==> config.mk <==
export PLATFORM = asap7
export DESIGN_NAME = mem_secded_ctrl
export DESIGN_NICKNAME = d
export VERILOG_FILES = /design/src/rtl/secded_pkg.sv /design/src/rtl/secded_decoder.sv /design/src/rtl/mem_secded_ctrl.sv
export SDC_FILE = /design/constraint.sdc
export NUM_CORES = 1
export LEC_CHECK = 0
export ABC_AREA = 1
export BUFFER_PORTS_ARGS = -buffer_cell BUFx2_ASAP7_75t_R
export CAP_MARGIN = 20
export CORE_MARGIN = 1
export CORE_UTILIZATION = 35
export CORNER = BC
export CTS_BUF_LIST = BUFx4_ASAP7_75t_R BUFx8_ASAP7_75t_R BUFx16f_ASAP7_75t_R
export CTS_CLUSTER_SIZE = 28
export DETAILED_ROUTE_END_ITERATION = 8
export HOLD_SLACK_MARGIN = 15.0
export PLACE_DENSITY = 0.57
export SLEW_MARGIN = 20
export SYNTH_ARGS = -nofsm -noshare
export SYNTH_HDL_FRONTEND = slang
export SYNTH_SLANG_ARGS = --single-unit
==> constraint.sdc <==
# times in ps, capacitances in fF
create_clock -name clk -period 350 [get_ports clk]
set_input_delay 35 -clock clk [delete_from_list [all_inputs] [get_ports clk]]
set_output_delay 35 -clock clk [all_outputs]
set_load 5 [all_outputs]
==> src/rtl/secded_pkg.sv <==
// secded_pkg: shared constants, types and Hamming(12,8)+overall-parity helpers.
//   DATA_W / CODE_W  : data and codeword widths
//   status_e         : response status codes (clean / corrected / uncorrectable)
//   ctrl_state_e     : controller FSM states
//   DATA_POS         : Hamming position of each data bit d0..d7
//   encode/syndrome/extract : codeword helpers used by controller and decoder
package secded_pkg;

   localparam int DATA_W = 8;
   localparam int CODE_W = 13;

   typedef enum logic [1:0] {
      ST_CLEAN  = 2'b00,
      ST_CORR   = 2'b01,
      ST_UNCORR = 2'b10
   } status_e;

   typedef enum logic [2:0] {
      IDLE = 3'd0,
      WR   = 3'd1,
      RD   = 3'd2,
      WB   = 3'd3,
      RSP  = 3'd4
   } ctrl_state_e;

   localparam int DATA_POS [DATA_W] = '{3, 5, 6, 7, 9, 10, 11, 12};

   // Check bit 2^k covers every position whose index has bit k set.
   function automatic logic [CODE_W-1:0] encode(input logic [DATA_W-1:0] d);
      logic [CODE_W-1:0] cw;
      logic              par;
      cw = '0;
      for (int i = 0; i < DATA_W; i++) cw[DATA_POS[i]] = d[i];
      for (int k = 0; k < 4; k++) begin
         par = 1'b0;
         for (int p = 1; p < CODE_W; p++)
            if (p[k] && (p != (1 << k))) par = par ^ cw[p];
         cw[1 << k] = par;
      end
      cw[0] = ^cw[CODE_W-1:1];
      return cw;
   endfunction

   function automatic logic [3:0] syndrome(input logic [CODE_W-1:0] cw);
      logic [3:0] s;
      s = '0;
      for (int k = 0; k < 4; k++)
         for (int p = 1; p < CODE_W; p++)
            if (p[k]) s[k] = s[k] ^ cw[p];
      return s;
   endfunction

   function automatic logic [DATA_W-1:0] extract(input logic [CODE_W-1:0] cw);
      logic [DATA_W-1:0] d;
      for (int i = 0; i < DATA_W; i++) d[i] = cw[DATA_POS[i]];
      return d;
   endfunction

endpackage

==> src/rtl/secded_decoder.sv <==
// secded_decoder: combinational SEC-DED decode of one codeword.
//   cw     in  13  raw codeword from the array
//   data   out  8  data bits (corrected when correctable, raw otherwise)
//   cw_fix out 13  codeword with the single-bit error flipped back
//   status out  2  ST_CLEAN / ST_CORR / ST_UNCORR
module secded_decoder
   import secded_pkg::*;
(
   input  logic [CODE_W-1:0] cw,
   output logic [DATA_W-1:0] data,
   output logic [CODE_W-1:0] cw_fix,
   output status_e           status
);

   logic [3:0] s;
   logic       pe;

   always_comb begin
      s      = syndrome(cw);
      pe     = ^cw;
      cw_fix = cw;
      status = ST_CLEAN;
      if (pe) begin
         // A syndrome past position 12 cannot come from one flipped bit,
         // so it is reported as uncorrectable rather than guessed at.
         if (s < 4'd13) begin
            cw_fix[s] = ~cw[s];
            status    = ST_CORR;
         end else begin
            status    = ST_UNCORR;
         end
      end else if (s != 4'd0) begin
         status = ST_UNCORR;
      end
      data = extract(cw_fix);
   end

endmodule

==> src/rtl/mem_secded_ctrl.sv <==
// mem_secded_ctrl: SEC-DED access controller with background scrubber.
//   clk, rst_n                    clock, async active-low reset
//   req_valid/ready/we/addr/wdata host request channel
//   rsp_valid/ready/rdata/status  host response channel
//   mem_wr_en/addr/wdata/rdata    codeword array port (combinational read)
//   corr_cnt, uncorr_cnt          saturating error counters
module mem_secded_ctrl
   import secded_pkg::*;
#(
   parameter int SCRUB_INTERVAL = 64,
   parameter int WRITEBACK      = 1
) (
   input  logic              clk,
   input  logic              rst_n,
   input  logic              req_valid,
   output logic              req_ready,
   input  logic              req_we,
   input  logic [3:0]        req_addr,
   input  logic [DATA_W-1:0] req_wdata,
   output logic              rsp_valid,
   input  logic              rsp_ready,
   output logic [DATA_W-1:0] rsp_rdata,
   output logic [1:0]        rsp_status,
   output logic              mem_wr_en,
   output logic [3:0]        mem_addr,
   output logic [CODE_W-1:0] mem_wdata,
   input  logic [CODE_W-1:0] mem_rdata,
   output logic [7:0]        corr_cnt,
   output logic [7:0]        uncorr_cnt
);

   ctrl_state_e       state;
   logic              scrub;       // current operation is a scrub, not a host op
   logic [3:0]        scrub_ptr;
   logic [31:0]       idle_cnt;
   logic [DATA_W-1:0] rd_data_q;
   logic [1:0]        rd_status_q;

   logic [DATA_W-1:0] dec_data;
   logic [CODE_W-1:0] dec_cw;
   status_e           dec_status;

   secded_decoder u_dec (
      .cw     (mem_rdata),
      .data   (dec_data),
      .cw_fix (dec_cw),
      .status (dec_status)
   );

   always_ff @(posedge clk or negedge rst_n) begin
      if (!rst_n) begin
         state       <= IDLE;
         req_ready   <= 1'b1;
         rsp_valid   <= 1'b0;
         rsp_rdata   <= '0;
         rsp_status  <= ST_CLEAN;
         mem_wr_en   <= 1'b0;
         mem_addr    <= '0;
         mem_wdata   <= '0;
         corr_cnt    <= '0;
         uncorr_cnt  <= '0;
         scrub       <= 1'b0;
         scrub_ptr   <= '0;
         idle_cnt    <= '0;
         rd_data_q   <= '0;
         rd_status_q <= ST_CLEAN;
      end else begin
         case (state)
            IDLE: begin
               // Host request has priority over an expiring scrub timer.
               if (req_valid) begin
                  idle_cnt  <= '0;
                  req_ready <= 1'b0;
                  mem_addr  <= req_addr;
                  scrub     <= 1'b0;
                  if (req_we) begin
                     mem_wr_en <= 1'b1;
                     mem_wdata <= encode(req_wdata);
                     state     <= WR;
                  end else begin
                     state     <= RD;
                  end
               end else if (SCRUB_INTERVAL != 0) begin
                  if (idle_cnt == 32'(SCRUB_INTERVAL - 1)) begin
                     idle_cnt  <= '0;
                     req_ready <= 1'b0;
                     mem_addr  <= scrub_ptr;
                     scrub     <= 1'b1;
                     state     <= RD;
                  end else begin
                     idle_cnt  <= idle_cnt + 32'd1;
                  end
               end
            end
            WR: begin
               mem_wr_en  <= 1'b0;
               rsp_valid  <= 1'b1;
               rsp_rdata  <= '0;
               rsp_status <= ST_CLEAN;
               state      <= RSP;
            end
            RD: begin
               if (dec_status == ST_CORR && corr_cnt != 8'hFF)
                  corr_cnt <= corr_cnt + 8'd1;
               if (dec_status == ST_UNCORR && uncorr_cnt != 8'hFF)
                  uncorr_cnt <= uncorr_cnt + 8'd1;
               rd_data_q   <= dec_data;
               rd_status_q <= dec_status;
               // Scrubs always repair; host reads only when WRITEBACK is set.
               if (dec_status == ST_CORR && (scrub || WRITEBACK != 0)) begin
                  mem_wr_en <= 1'b1;
                  mem_wdata <= dec_cw;
                  state     <= WB;
               end else if (scrub) begin
                  scrub_ptr <= scrub_ptr + 4'd1;
                  req_ready <= 1'b1;
                  state     <= IDLE;
               end else begin
                  rsp_valid  <= 1'b1;
                  rsp_rdata  <= dec_data;
                  rsp_status <= dec_status;
                  state      <= RSP;
               end
            end
            WB: begin
               mem_wr_en <= 1'b0;
               if (scrub) begin
                  scrub_ptr <= scrub_ptr + 4'd1;
                  req_ready <= 1'b1;
                  state     <= IDLE;
               end else begin
                  rsp_valid  <= 1'b1;
                  rsp_rdata  <= rd_data_q;
                  rsp_status <= rd_status_q;
                  state      <= RSP;
               end
            end
            RSP: begin
               if (rsp_ready) begin
                  rsp_valid <= 1'b0;
                  req_ready <= 1'b1;
                  state     <= IDLE;
               end
            end
            default: begin
               mem_wr_en <= 1'b0;
               rsp_valid <= 1'b0;
               req_ready <= 1'b1;
               state     <= IDLE;
            end
         endcase
      end
   end

endmodule

Word-level counts from Yosys, hierarchy flattened
Cells that the tools add are included.
{"block": "word_totals", "input_bits": 30, "ff_bits": 96}
{"block": "classes", "n_addsub": 4, "reduce_logical": 21, "magnitude_cmp": 3, "bitwise_logic": 36, "eq_ne": 17, "n_mux": 52}
{"cell": "2-to-1 mux 13 bit", "n": 5}
{"cell": "2-to-1 mux 32 bit", "n": 2}
{"cell": "adder 32 x 1 -> 32 bit, second input constant", "n": 1}
{"cell": "equality test 32 x 6 -> 1 bit, second input constant", "n": 1}
{"cell": "bitwise XOR 1 bit", "n": 32}
{"cell": "one-hot mux 13 bit (2 select lines)", "n": 1}
{"cell": "2-to-1 mux 8 bit", "n": 3}
{"cell": "one-hot mux 8 bit (3 select lines)", "n": 1}
{"cell": "adder 8 x 1 -> 8 bit, second input constant", "n": 2}
{"cell": "2-to-1 mux 4 bit", "n": 4}
{"cell": "inequality test 8 bit, second input constant", "n": 2}
{"cell": "AND reduction 4 bit", "n": 4}
{"cell": "2-to-1 mux 1 bit", "n": 15}
{"cell": "2-to-1 mux 3 bit", "n": 5}
{"cell": "one-hot mux 3 bit (5 select lines)", "n": 1}
{"cell": "2-to-1 mux 2 bit", "n": 7}
{"cell": "inequality test 2 bit, second input constant", "n": 7}
{"cell": "bitwise mux 13 bit", "n": 1}
{"cell": "XOR reduction 13 bit", "n": 1}
{"cell": "XOR reduction 12 bit", "n": 1}
{"cell": "one-hot mux 1 bit (5 select lines)", "n": 2}
{"cell": "AND reduction 2 bit", "n": 5}
{"cell": "one-hot mux 4 bit (2 select lines)", "n": 1}
{"cell": "equality test 3 x 2 -> 1 bit, second input constant", "n": 2}
{"cell": "other kinds (20)", "n": 27}

Logic depth before layout (Yosys ltp)
Gate-level depths: netlist (run 1).
{"block": "depth", "depth_word": 15, "mapped_depth": 15, "mapped_depth_nobuf": 13}

Modules after synthesis
Synthesis (run 1) repeated with hierarchy kept, for this count alone.
{"block": "unflattened", "cells_unflattened": 849, "hier_area_um2": 107.003}
{"mod": "mem_secded_ctrl", "area_each_um2": 89.084, "seq_area_each_um2": 36.392, "cells_each": 686, "n_inst": 1}
{"mod": "secded_decoder", "area_each_um2": 17.919, "seq_area_each_um2": 0.000, "cells_each": 163, "n_inst": 1}

Least setup slack after synthesis (run 1)
No wires, ideal clock.
{"block": "synth_path", "path_kind": "input -> register", "from": "input port mem_rdata[1]", "to": "register corr_cnt[1]", "n_path_buf": 1, "path_stages": 13, "slack_ps": 69.9, "arrival_time_ps": 265.4, "setup_ps": 14.7, "cell_sequence": "BUFx3 XOR2x2 XOR2x2 XNOR2x2 INVx1 NAND2x1 NAND2x1 OAI21x1 NOR2x2 INVx3 AOI21x1 NAND2x1 XOR2x2"}
{"block": "synth_via", "elab_chain_cells": 11, "elab_cells_between_ends": 14, "cone_classes": "order compare (1); eq/ne (1); mux (3); bitwise (5); reduce/logical (4)"}
{"item": "start, declared", "line": "mem_secded_ctrl.sv:27", "source": "input logic [CODE_W-1:0] mem_rdata,"}
{"item": "bitwise XOR 1 bit (5 in a row)", "line": "secded_pkg.sv:49", "source": "if (p[k]) s[k] = s[k] ^ cw[p];"}
{"item": "less-than comparator 4 bit / nonzero test 4 bit (equally long branches)", "line": "secded_decoder.sv:26, secded_decoder.sv:32"}
{"item": "2-to-1 mux 2 bit, on equally long branches", "line": "secded_decoder.sv:26, secded_decoder.sv:32"}
{"item": "2-to-1 mux 2 bit (*)", "line": "secded_decoder.sv:23", "source": "if (pe) begin"}
{"item": "equality test 2 x 1 -> 1 bit (*)", "line": "mem_secded_ctrl.sv:103", "source": "if (dec_status == ST_CORR && corr_cnt != 8'hFF)"}
{"item": "logical AND 1 bit (*)", "line": "mem_secded_ctrl.sv:103"}
{"item": "AND reduction 2 bit (no line) (*)"}
{"item": "end signal, assigned", "line": "mem_secded_ctrl.sv:104", "source": "corr_cnt <= corr_cnt + 8'd1;"}
{"item": "end, declared", "line": "mem_secded_ctrl.sv:28", "source": "output logic [7:0] corr_cnt,"}
Mark *: on every way between the ends. The rest lies on a longest branch, timed or not.
A chain may end at the register's enable or synchronous reset.

Worst setup path after layout (run 1)
{"block": "layout_path", "from": "register idle_cnt[1]", "to": "register idle_cnt[25]"}
{"block": "layout_via", "elab_chain_cells": 3, "elab_cells_between_ends": 4, "cone_classes": "add/sub (1); eq/ne (1); mux (2)"}
{"item": "start, declared", "line": "mem_secded_ctrl.sv:35", "source": "logic [31:0] idle_cnt;"}
{"item": "start signal, assigned", "line": "mem_secded_ctrl.sv:91", "source": "idle_cnt <= idle_cnt + 32'd1;"}
{"item": "adder 32 x 1 -> 32 bit / equality test 32 x 6 -> 1 bit (equally long branches)", "line": "mem_secded_ctrl.sv:91, mem_secded_ctrl.sv:84"}
{"item": "2-to-1 mux 32 bit (*)", "line": "mem_secded_ctrl.sv:84", "source": "if (idle_cnt == 32'(SCRUB_INTERVAL - 1)) begin"}
{"item": "2-to-1 mux 32 bit (*)", "line": "mem_secded_ctrl.sv:71", "source": "if (req_valid) begin"}
Marked as above.

==> impl_metrics.env, run 1 <==
export IMPL_outcome="complete, no violations"
export IMPL_regArea_um2=36.4
export IMPL_clock_path_buffers=2
export IMPL_grt_pass1_vias=6025
export IMPL_rr_worst_depth=10
export IMPL_dieArea_um2=338
export IMPL_area_growth_pct=16.3
export IMPL_crit_buf_inv=1
export IMPL_power_density_nw_per_um2=19700
export IMPL_postCtsSetupBuffers=0
export IMPL_overflow=0
export IMPL_cp_slowest_cell="DFFASRHQNx1"
export IMPL_slew_viol_final=0
export IMPL_multi_input_area_um2=50.1
export IMPL_grt_pass1_wl_um=3030
export IMPL_dr_first_iter_drc_count=84
export IMPL_wl_um=1880
export IMPL_gp_congestion=0.546
export IMPL_ios=76
export IMPL_worstSetupPathType="flop to flop"
export IMPL_fill_cells=1371
export IMPL_yosysSeqAreaShare_pct=38.8
export IMPL_use_m4_pct=1.72
export IMPL_grtUsageTotal_pct=6.80
export IMPL_finalCritPeriodShare_pct=79.9
export IMPL_rows=60
export IMPL_rsz0062_at_grt="false"
export IMPL_period_needed_ps=280
export IMPL_synth_top_area_share_pct=38.8
export IMPL_cts_sinks=96
export IMPL_layout_nets=925
export IMPL_slew_headroom_pct=46.0
export IMPL_fin_skew_ps=5.47
export IMPL_ys_ff_latch=96
export IMPL_synthTopCellsByArea="DFFASRHQNx1 39%, AOI21x1 7.3%, XOR2x2 6.0%, NOR2x1 5.5%, INVx1 5.4%"
export IMPL_max_freq_mhz=3580
export IMPL_m3_usage_pct=13.9
export IMPL_finish_utilization_pct=41.3
export IMPL_dp_hpwl_um=1450
export IMPL_wl_m4_um=117
export IMPL_synth_warnings=1
export IMPL_postPlaceCellArea_um2=106
export IMPL_m3_length_um=936
export IMPL_cp_start_kind="flop"
export IMPL_drc=0
export IMPL_chipWidth_um=18.4
export IMPL_hp_class="input port to async pin"
export IMPL_drt_antenna_violating_nets=0
export IMPL_crit_top_cell="AND3x1"
export IMPL_synth_top_cell_by_area="DFFASRHQNx1"
export IMPL_worst_slew_pin_slew_ps=173
export IMPL_grt_busiest_layer="M2"
export IMPL_tns_ps=0
export IMPL_end_kind="flop"
export IMPL_drive_above_1_share_pct=27.8
export IMPL_critPathArrivalTime_ps=318
export IMPL_syn_area_per_cell_um2=0.134
export IMPL_h_tree_depth=3
export IMPL_cts_tree="done"
export IMPL_dr_pass1_iters=4
export IMPL_grt_max_degree=46
export IMPL_hold_violations=0
export IMPL_cpLargestDelayFamily="simple AND/OR/NAND/NOR gates"
export IMPL_globalRoutem2Util_pct=16.0
export IMPL_finalSetupViolCount=0
export IMPL_ys_types=37
export IMPL_cap_violations=0
export IMPL_synth_area_um2=93.9
export IMPL_crit_fanout=6
export IMPL_antenna_cells=0
export IMPL_whs_ps=18.3
export IMPL_via_count=6570
export IMPL_required_ps=388
export IMPL_peakVddDrop_mv=7.27
export IMPL_m2_length_um=784
export IMPL_coreArea_um2=264
export IMPL_leakage_nw=56.4
export IMPL_viasPerCell=6.44
export IMPL_portBuffers=75
export IMPL_start_util_pct=35.5
export IMPL_wl_per_cell_um=1.84
export IMPL_worstSetupPathDepth=10
export IMPL_postSynthCellCount=703
export IMPL_design_area_um2=109
export IMPL_cts_root_buf="BUFx4"
export IMPL_crit_chain="NOR2x1, AND3x1, AND2x2, AND3x1, NAND2x1, INVx1, AND3x1, AND3x1, OR2x2, AND3x1"
export IMPL_rrSetupSlack_ps=70
export IMPL_place_inst=982
export IMPL_path_clk_slew_ps=24
export IMPL_dieHeight_um=18.4
export IMPL_cts_resized=0
export IMPL_cts_buffers=9
export IMPL_clk_latency_ps=52
export IMPL_finalNonFillerCells=1020
export IMPL_max_stage_delay_ps=49
[logic make-up after synthesis]
group / synth area share (%)
other: 0.0466
xor gates and xnor gates: 8.08
AOI/OAI and AO/OA: 20.1
buffers and inverters: 7.86
DFF: 38.8
and+or+nand+nor: 25.2
[power breakdown]
| part | internal [mW] | switching [mW] |
|---|---|---|
| combinational | 0.508 | 0.744 |
| sequential | 0.557 | 0.106 |
| clock | 0.0828 | 0.157 |
[area by class of cell]
type,count,share of cell area (%)
clock inverter,6,0.748
tie,96,3.85
tap,120,3.21
sequential,96,33.3
multi-input combinational,466,45.8
timing repair buffer,104,7.09
clock buffer,10,0.935
inverter,122,4.99
[stage by stage]
stage,power [mW],setup WS (ps)
finish,2.15,70.4
global route,2.24,59.6
CTS,2.17,70.5
detailed placement,1.93,37.2
global placement,1.93,40.6
floorplan,1.75,69.9
[sequential cells by signal, indices dropped and copies added, names as in the netlist]
register and count:
corr_cnt 8, rd_data_q 8, state 3, mem_wdata 13, rd_status_q 2, rsp_valid 1
scrub_ptr 4, scrub 1, mem_addr 4, idle_cnt 32, rsp_rdata 8, req_ready 1
uncorr_cnt 8, mem_wr_en 1, rsp_status 2
[placed cells by master, fill, tap and decap left out, drive strengths merged]
master,instances
AOI21,59
OR4,3
OAI21,43
OA211,5
OA21,27
XOR2,38
AND3,52
AOI22,2
OR3,1
INV,127
AOI211,2
OAI22,1
CKINVDC,1
NOR2,61
NAND2,60
BUF,114
NOR3,2
AND4,17
DFFASRHQN,96
TIEHI,96
AND2,37
XNOR2,9
AND5,5
NAND3,7
AO21,32
OR2,3
[worst register-to-register path: cells and delay by family, from the launching register on]
kind          cells  stage delay [ps]
simple gates      9              210
flops             1               49
buf+inv           1               10
[synth_stat cells]
cell and number:
AND2x4 7, INVx1 116, OR2x2 3, OAI21x1 43
AND4x2 1, AOI21x1 59, NAND2x1 57, NOR3x2 1
XOR2x1 3, INVx2 4, AND3x2 1, XNOR2x2 9
AOI22x1 2, INVx3 2, AND2x2 30, NOR2x2 2
AND4x1 16, AND3x1 51, AOI211x1 2, DFFASRHQNx1 96
OA211x2 5, BUFx6f 3, NOR3x1 1, NAND3x1 7
NOR2x1 59, BUFx2 12, OR3x1 1, OAI22x1 1
TIEHIx1 1, XOR2x2 35, BUFx12f 2, AND5x1 5
NAND2x2 3, OA21x2 27, OR4x1 3, BUFx3 1
AO21x1 32
[routing by layer]
layer  share of wire, %  up-vias
M7                    0        -
M6                    0        0
M5                  2.1        0
M4                  6.2       48
M3                   50      268
M2                   42     3704
M1                    -     2550
[worst paths after layout]
| path | end | from |
|---|---|---|
| min in group clk | mem_wdata[12] | req_wdata[7] |
| setup reg to reg | idle_cnt[25] | idle_cnt[1] |
| hold reg to reg | rd_data_q[2] | rd_data_q[2] |
| setup / recovery | idle_cnt[25] | idle_cnt[1] |
| max in group asynchronous | mem_wdata[2] | rst_n |
| hold / removal | corr_cnt[3] | rst_n |
[what timing repair did]
action,in CTS,in global routing
hold buffers,20,2
endpoints found under the hold margin,15,2
endpoints found under the setup margin,0,0
No activity file was read; power rests on OpenSTA's default activity.
==> run 2: changes to the inputs <==
--- a/config.mk
+++ b/config.mk
@@ -15,7 +15,7 @@
 export CTS_CLUSTER_SIZE = 28
 export DETAILED_ROUTE_END_ITERATION = 8
 export HOLD_SLACK_MARGIN = 15.0
-export PLACE_DENSITY = 0.57
+export PLACE_DENSITY = 0.59
 export SLEW_MARGIN = 20
 export SYNTH_ARGS = -nofsm -noshare
 export SYNTH_HDL_FRONTEND = slang
==> constraint.sdc (replaced) <==
# times in ps, capacitances in fF
create_clock -name clk -period 250 [get_ports clk]
set_input_delay 25 -clock clk [delete_from_list [all_inputs] [get_ports clk]]
set_output_delay 25 -clock clk [all_outputs]
set_load 5 [all_outputs]
==> run 2 against run 1 <==
- non-clock buffer count grew 109
- combinational power grew 58%
- routed wire length grew 4.4%
- register-to-register slack lost 61 ps
- power grew 51%
- worst setup slack lost 61 ps
- via count grew 5.4%
- core utilization grew 4.1 points
- sequential power grew 38%
- critical path type unchanged
- critical endpoint unchanged
==> impl_metrics.env, run 2 (synthesis results as in run 1) <==
export IMPL_outcome="complete, no violations"
export IMPL_hp_start="req_wdata[6]"
export IMPL_dr_pass1_iters=4
export IMPL_clock_path_buffers=2
export IMPL_rrSetupSlack_ps=9
export IMPL_grtUsageTotal_pct=7.18
export IMPL_dp_hpwl_um=1580
export IMPL_path_clk_slew_ps=25
export IMPL_cts_tree="done"
export IMPL_rows=60
export IMPL_max_freq_mhz=4150
export IMPL_h_tree_depth=3
export IMPL_dr_first_iter_drc_count=80
export IMPL_antenna_cells=0
export IMPL_cp_slowest_cell="DFFASRHQNx1"
export IMPL_slew_headroom_pct=69.4
export IMPL_finalCritPeriodShare_pct=96.3
export IMPL_end_kind="flop"
export IMPL_period_needed_ps=241
export IMPL_clk_latency_ps=51
export IMPL_ios=76
export IMPL_largest_register_ffs=32
export IMPL_regToRegEndpoint="idle_cnt[25]"
export IMPL_hp_class="input port to flop"
export IMPL_regMostFlops="idle_cnt"
export IMPL_finalSetupViolCount=0
export IMPL_gp_congestion=0.587
export IMPL_fin_ws_ps=9.18
export IMPL_cts_root_buf="BUFx4"
export IMPL_wl_m4_um=102
export IMPL_viasPerCell=6.14
export IMPL_worst_slew_pin_slew_ps=97.9
export IMPL_drc=0
export IMPL_grt_max_degree=54
export IMPL_area_growth_pct=28.0
export IMPL_slew_viol_final=0
export IMPL_rr_worst_depth=10
export IMPL_crit_fanout=4
export IMPL_overflow=0
export IMPL_grt_pass1_vias=6427
export IMPL_dieHeight_um=18.4
export IMPL_final_common_cell="INVx1"
export IMPL_drive_above_1_share_pct=36.3
export IMPL_layout_nets=1034
export IMPL_chipWidth_um=18.4
export IMPL_cts_buffers=9
export IMPL_finish_utilization_pct=45.5
export IMPL_max_stage_delay_ps=48
export IMPL_crit_chain="NOR2x1, AND3x1, AND2x2, AND3x1, NAND2x1, INVx1, AND3x2, AND3x1, OR2x2, AND3x1"
export IMPL_coreArea_um2=264
export IMPL_min_to="mem_wdata[11]"
export IMPL_wl_per_cell_um=1.74
export IMPL_portBuffers=75
export IMPL_leakage_nw=66.6
export IMPL_fin_skew_ps=4.47
export IMPL_reg_top3="idle_cnt: 32 flops, mem_wdata: 13 flops"
export IMPL_dieArea_um2=338
export IMPL_hold_depth=5
export IMPL_rsz0062_at_grt="false"
export IMPL_power_density_nw_per_um2=27100
export IMPL_crit_top_cell="AND3x1"
export IMPL_cp_start_kind="flop"
export IMPL_drt_antenna_violating_nets=0
export IMPL_required_ps=288
export IMPL_via_count=6928
export IMPL_cts_sinks=96
export IMPL_m3_length_um=1020
export IMPL_mostFrequentLayoutCells="114 x INVx1, 110 x BUFx2, 96 x DFFASRHQNx1, 96 x TIEHIx1, 93 x BUFx3"
export IMPL_r2r_start="idle_cnt[1]"
export IMPL_worstSetupPathType="flop to flop"
export IMPL_hold_violations=0
export IMPL_whs_ps=16.5
export IMPL_cap_violations=0
export IMPL_finalPower_mw=3.26
export IMPL_wl_um=1960
export IMPL_cts_resized=0
export IMPL_start_util_pct=35.5
export IMPL_m2_length_um=796
export IMPL_place_ws_ps=-28.4
export IMPL_grt_pass1_wl_um=3190
export IMPL_peakVddDrop_mv=8.54
export IMPL_critPathArrivalTime_ps=279
export IMPL_cp_startpoint="idle_cnt[1]"
==> run 2: changes by cell type in the layout (fill, tap and decap cells not counted), sizes merged <==
cell,previous run,this run
INV,127,125
CKINVDC,1,4
BUF,114,222
==> run 2: stage by stage <==
step                setup TNS, ps  std cells  area [µm²]
floorplan                    -310        798        98.7
global placement            -1015       1077         115
detailed placement          -1104       1077         115
CTS                             0       1128         120
global route                    0       1129         120
finish                          0       1129         120
==> run 2: report_power, final <==
group | internal, mW | switching, mW
clock network | 0.117 | 0.244
logic | 0.875 | 1.10
registers | 0.780 | 0.136
==> run 2: worst max-delay path by stage <==
stage | slack [ps] | cells after the start | to
detailed placement | -28 | 13 | uncorr_cnt[0]
global route | 2 | 10 | idle_cnt[25]
global placement | -26 | 13 | uncorr_cnt[0]
CTS | 10 | 10 | idle_cnt[25]
floorplan | -18 | 11 | corr_cnt[1]
finish | 9 | 10 | idle_cnt[25]
==> run 2: critical path, delay by kind of cell, from the launching register on <==
kind | cells | cell delay [ps]
simple gates | 9 | 167
flops | 1 | 48
buf+inv | 1 | 11
==> run 2: final cells by class <==
cell class                 count  area, µm²
fill                        1397        144
multi-input combinational    466       50.3
sequential                    96       36.4
timing repair buffer         213       17.6
inverter                     122       5.48
tie                           96       4.20
tap                          120       3.50
clock inverter                 7       1.69
clock buffer                   9      0.919
==> run 2: routing by layer <==
| metal | share of wire [%] | track usage (%) | vias to the layer above |
|---|---|---|---|
| M1 | - | - | 2771 |
| M2 | 41 | 16.8 | 3833 |
| M3 | 52 | 15.1 | 264 |
| M4 | 5.2 | 1.49 | 60 |
| M5 | 2.2 | 1.50 | 0 |
| M6 | 0 | 0 | 0 |
| M7 | 0 | 0 | - |
==> run 2: timing repair <==
action | in CTS | in global routing
setup buffers | 0 | 1
endpoints found under the hold margin | 117 | 0
hold buffers | 35 | 0
setup endpoints to repair | 0 | 1
==> run 3: changes to the inputs <==
--- a/config.mk
+++ b/config.mk
@@ -9,13 +9,13 @@
 export BUFFER_PORTS_ARGS = -buffer_cell BUFx2_ASAP7_75t_R
 export CAP_MARGIN = 20
 export CORE_MARGIN = 1
-export CORE_UTILIZATION = 35
+export CORE_UTILIZATION = 54
 export CORNER = BC
 export CTS_BUF_LIST = BUFx4_ASAP7_75t_R BUFx8_ASAP7_75t_R BUFx16f_ASAP7_75t_R
 export CTS_CLUSTER_SIZE = 28
 export DETAILED_ROUTE_END_ITERATION = 8
 export HOLD_SLACK_MARGIN = 15.0
-export PLACE_DENSITY = 0.59
+export PLACE_DENSITY = 0.82
 export SLEW_MARGIN = 20
 export SYNTH_ARGS = -nofsm -noshare
 export SYNTH_HDL_FRONTEND = slang
==> run 3 against run 2 <==
- sequential cell count is the same
- critical endpoint unchanged
- highest routed layer unchanged
- non-clock buffer count fell by 1
- sequential power is 0.7% higher
- critical path type unchanged
- clock skew shrank 0.51 ps
==> impl_metrics.env, run 3 (synthesis results as in run 1) <==
export IMPL_cts_tree="done"
export IMPL_h_tree_depth=3
export IMPL_area_growth_pct=26.5
export IMPL_crit_fanout=6
export IMPL_portBuffers=75
export IMPL_tns_ps=0
export IMPL_rrSetupSlack_ps=8
export IMPL_r2r_start="idle_cnt[1]"
export IMPL_finalPower_mw=3.27
export IMPL_slew_headroom_pct=66.6
export IMPL_place_ws_ps=-28.6
export IMPL_place_inst=1052
export IMPL_drt_antenna_violating_nets=0
export IMPL_fill_cells=843
export IMPL_rr_worst_depth=10
export IMPL_p_int_mw=1.79
export IMPL_dieHeight_um=15.2
export IMPL_clk_latency_ps=51
export IMPL_end_kind="flop"
export IMPL_ios=76
export IMPL_gp_congestion=0.557
export IMPL_power_density_nw_per_um2=27500
export IMPL_cp_slowest_cell="DFFASRHQNx1"
export IMPL_via_count=7092
export IMPL_netSwitchingFraction_pct=45.3
export IMPL_dr_first_iter_drc_count=138
export IMPL_m3_length_um=994
export IMPL_chipWidth_um=15.2
export IMPL_hold_violations=0
export IMPL_finalSetupViolCount=0
export IMPL_viasPerCell=6.42
export IMPL_drive_above_1_share_pct=36.2
export IMPL_antenna_cells=0
export IMPL_grt_pass1_vias=6756
export IMPL_cts_buffers=9
export IMPL_regToRegEndpoint="idle_cnt[25]"
export IMPL_path_clk_slew_ps=24
export IMPL_finalNonFillerCells=1104
export IMPL_cap_violations=0
export IMPL_max_freq_mhz=4140
export IMPL_largest_register_ffs=32
export IMPL_min_to="mem_wdata[9]"
export IMPL_cpLargestDelayFamily="simple AND/OR/NAND/NOR gates"
export IMPL_hp_start="req_wdata[4]"
export IMPL_crit_buf_inv=1
export IMPL_cts_sinks=96
export IMPL_fin_skew_ps=3.96
export IMPL_worst_slew_pin_slew_ps=107
export IMPL_drc=0
export IMPL_wl_per_cell_um=1.72
export IMPL_hp_class="input port to flop"
export IMPL_grt_max_degree=30
export IMPL_multi_input_area_um2=50.3
export IMPL_top_layer="M5"
export IMPL_pwr_share_comb_pct=61.4
export IMPL_leakage_nw=66.5
export IMPL_max_stage_delay_ps=49
export IMPL_cts_root_buf="BUFx4"
export IMPL_hold_depth=5
export IMPL_grt_pass1_wl_um=3120
export IMPL_wl_m4_um=182
export IMPL_slew_viol_final=0
export IMPL_dieArea_um2=231
export IMPL_finalCritPeriodShare_pct=96.7
export IMPL_period_needed_ps=242
export IMPL_rsz0062_at_grt="false"
export IMPL_cp_start_kind="flop"
export IMPL_dp_hpwl_um=1490
export IMPL_rows=48
export IMPL_cp_startpoint="idle_cnt[1]"
export IMPL_dr_pass1_iters=4
export IMPL_grtUsageTotal_pct=10.5
export IMPL_mostFrequentLayoutCells="114 x INVx1, 111 x BUFx2, 96 x DFFASRHQNx1, 96 x TIEHIx1, 88 x BUFx3"
export IMPL_overflow=0
export IMPL_crit_top_cell="AND3x1"
export IMPL_clock_path_buffers=2
export IMPL_finish_utilization_pct=69.8
export IMPL_regMostFlops="idle_cnt"
export IMPL_fin_ws_ps=8.34
export IMPL_layout_nets=1033
export IMPL_final_common_cell="INVx1"
export IMPL_wl_um=1890
export IMPL_peakVddDrop_mv=8.80
export IMPL_required_ps=288
export IMPL_reg_top3="idle_cnt: 32 flops, mem_wdata: 13 flops"
export IMPL_start_util_pct=55.2
export IMPL_clkPwrFrac_pct=10.4
export IMPL_regArea_um2=36.4
export IMPL_m2_length_um=659
export IMPL_worstSetupPathType="flop to flop"
export IMPL_crit_chain="NOR2x1, AND3x1, AND2x2, AND3x1, NAND2x1, INVx1, AND3x2, AND3x1, OR2x2, AND3x1"
export IMPL_critPathArrivalTime_ps=280
export IMPL_postCtsSetupBuffers=0
export IMPL_p_seq_share_pct=28.2
export IMPL_p_sw_mw=1.48
export IMPL_outcome="complete, no violations"
export IMPL_coreArea_um2=170
[run 3: cell types whose count changed in the layout (fill, tap and decap cells not counted)]
cell          before  now
BUFx6f            10   13
BUFx3             93   88
BUFx2            110  111
INVx5              2    4
BUFx4              9   10
CKINVDCx6p67       4    1
[run 3: layout make-up]
type / count / area share (%)
Sequential cell: 96 / 30.6
Tie cell: 96 / 3.54
Multi-Input combinational cell: 466 / 42.4
Timing Repair Buffer: 212 / 14.9
Clock inverter: 6 / 0.712
Inverter: 122 / 4.62
Clock buffer: 10 / 0.860
Tap cell: 96 / 2.36
[run 3: worst max-delay path by stage]
stage / endpoint / cells after the start
after floorplan: corr_cnt[1] / 11
after global placement: corr_cnt[3] / 15
after detailed placement: corr_cnt[3] / 15
after CTS: idle_cnt[25] / 10
after global routing: idle_cnt[25] / 10
final: idle_cnt[25] / 10
[run 3: timing repair]
action	4_1_cts	5_1_grt
gates resized for setup	0	0
endpoints found under the hold margin	51	0
hold buffers	36	0
[run 3: worst reg2reg max path: cells and delay by family, from the launching register on]
kind / cells / stage delay (ps)
buffers and inverters: 1 / 10
DFF: 1 / 49
and+or+nand+nor: 9 / 171
[run 3: power groups by stage]
stage	Combinational [mW]	Clock (mW)	Sequential, mW
finish	2.01	0.339	0.922
global route	2.09	0.359	0.933
CTS	2.01	0.342	0.921
detailed placement	1.99	0	0.936
global placement	1.96	0	0.934
floorplan	1.56	0	0.919
[run 3: through the flow]
| step | cell area [µm²] | hold WS [ps] |
|---|---|---|
| floorplan | 98.7 | -0.792 |
| global placement | 114 | 37.5 |
| detailed placement | 114 | 38.0 |
| CTS | 119 | 15.1 |
| global route | 119 | 15.1 |
| finish | 119 | 17.1 |
[run 3: layer usage]
metal,up-vias,global-route usage (%)
M4,77,1.90
M3,414,22.7
M1,2767,-
M7,-,0
M2,3834,23.3
M5,0,2.85
M6,0,0
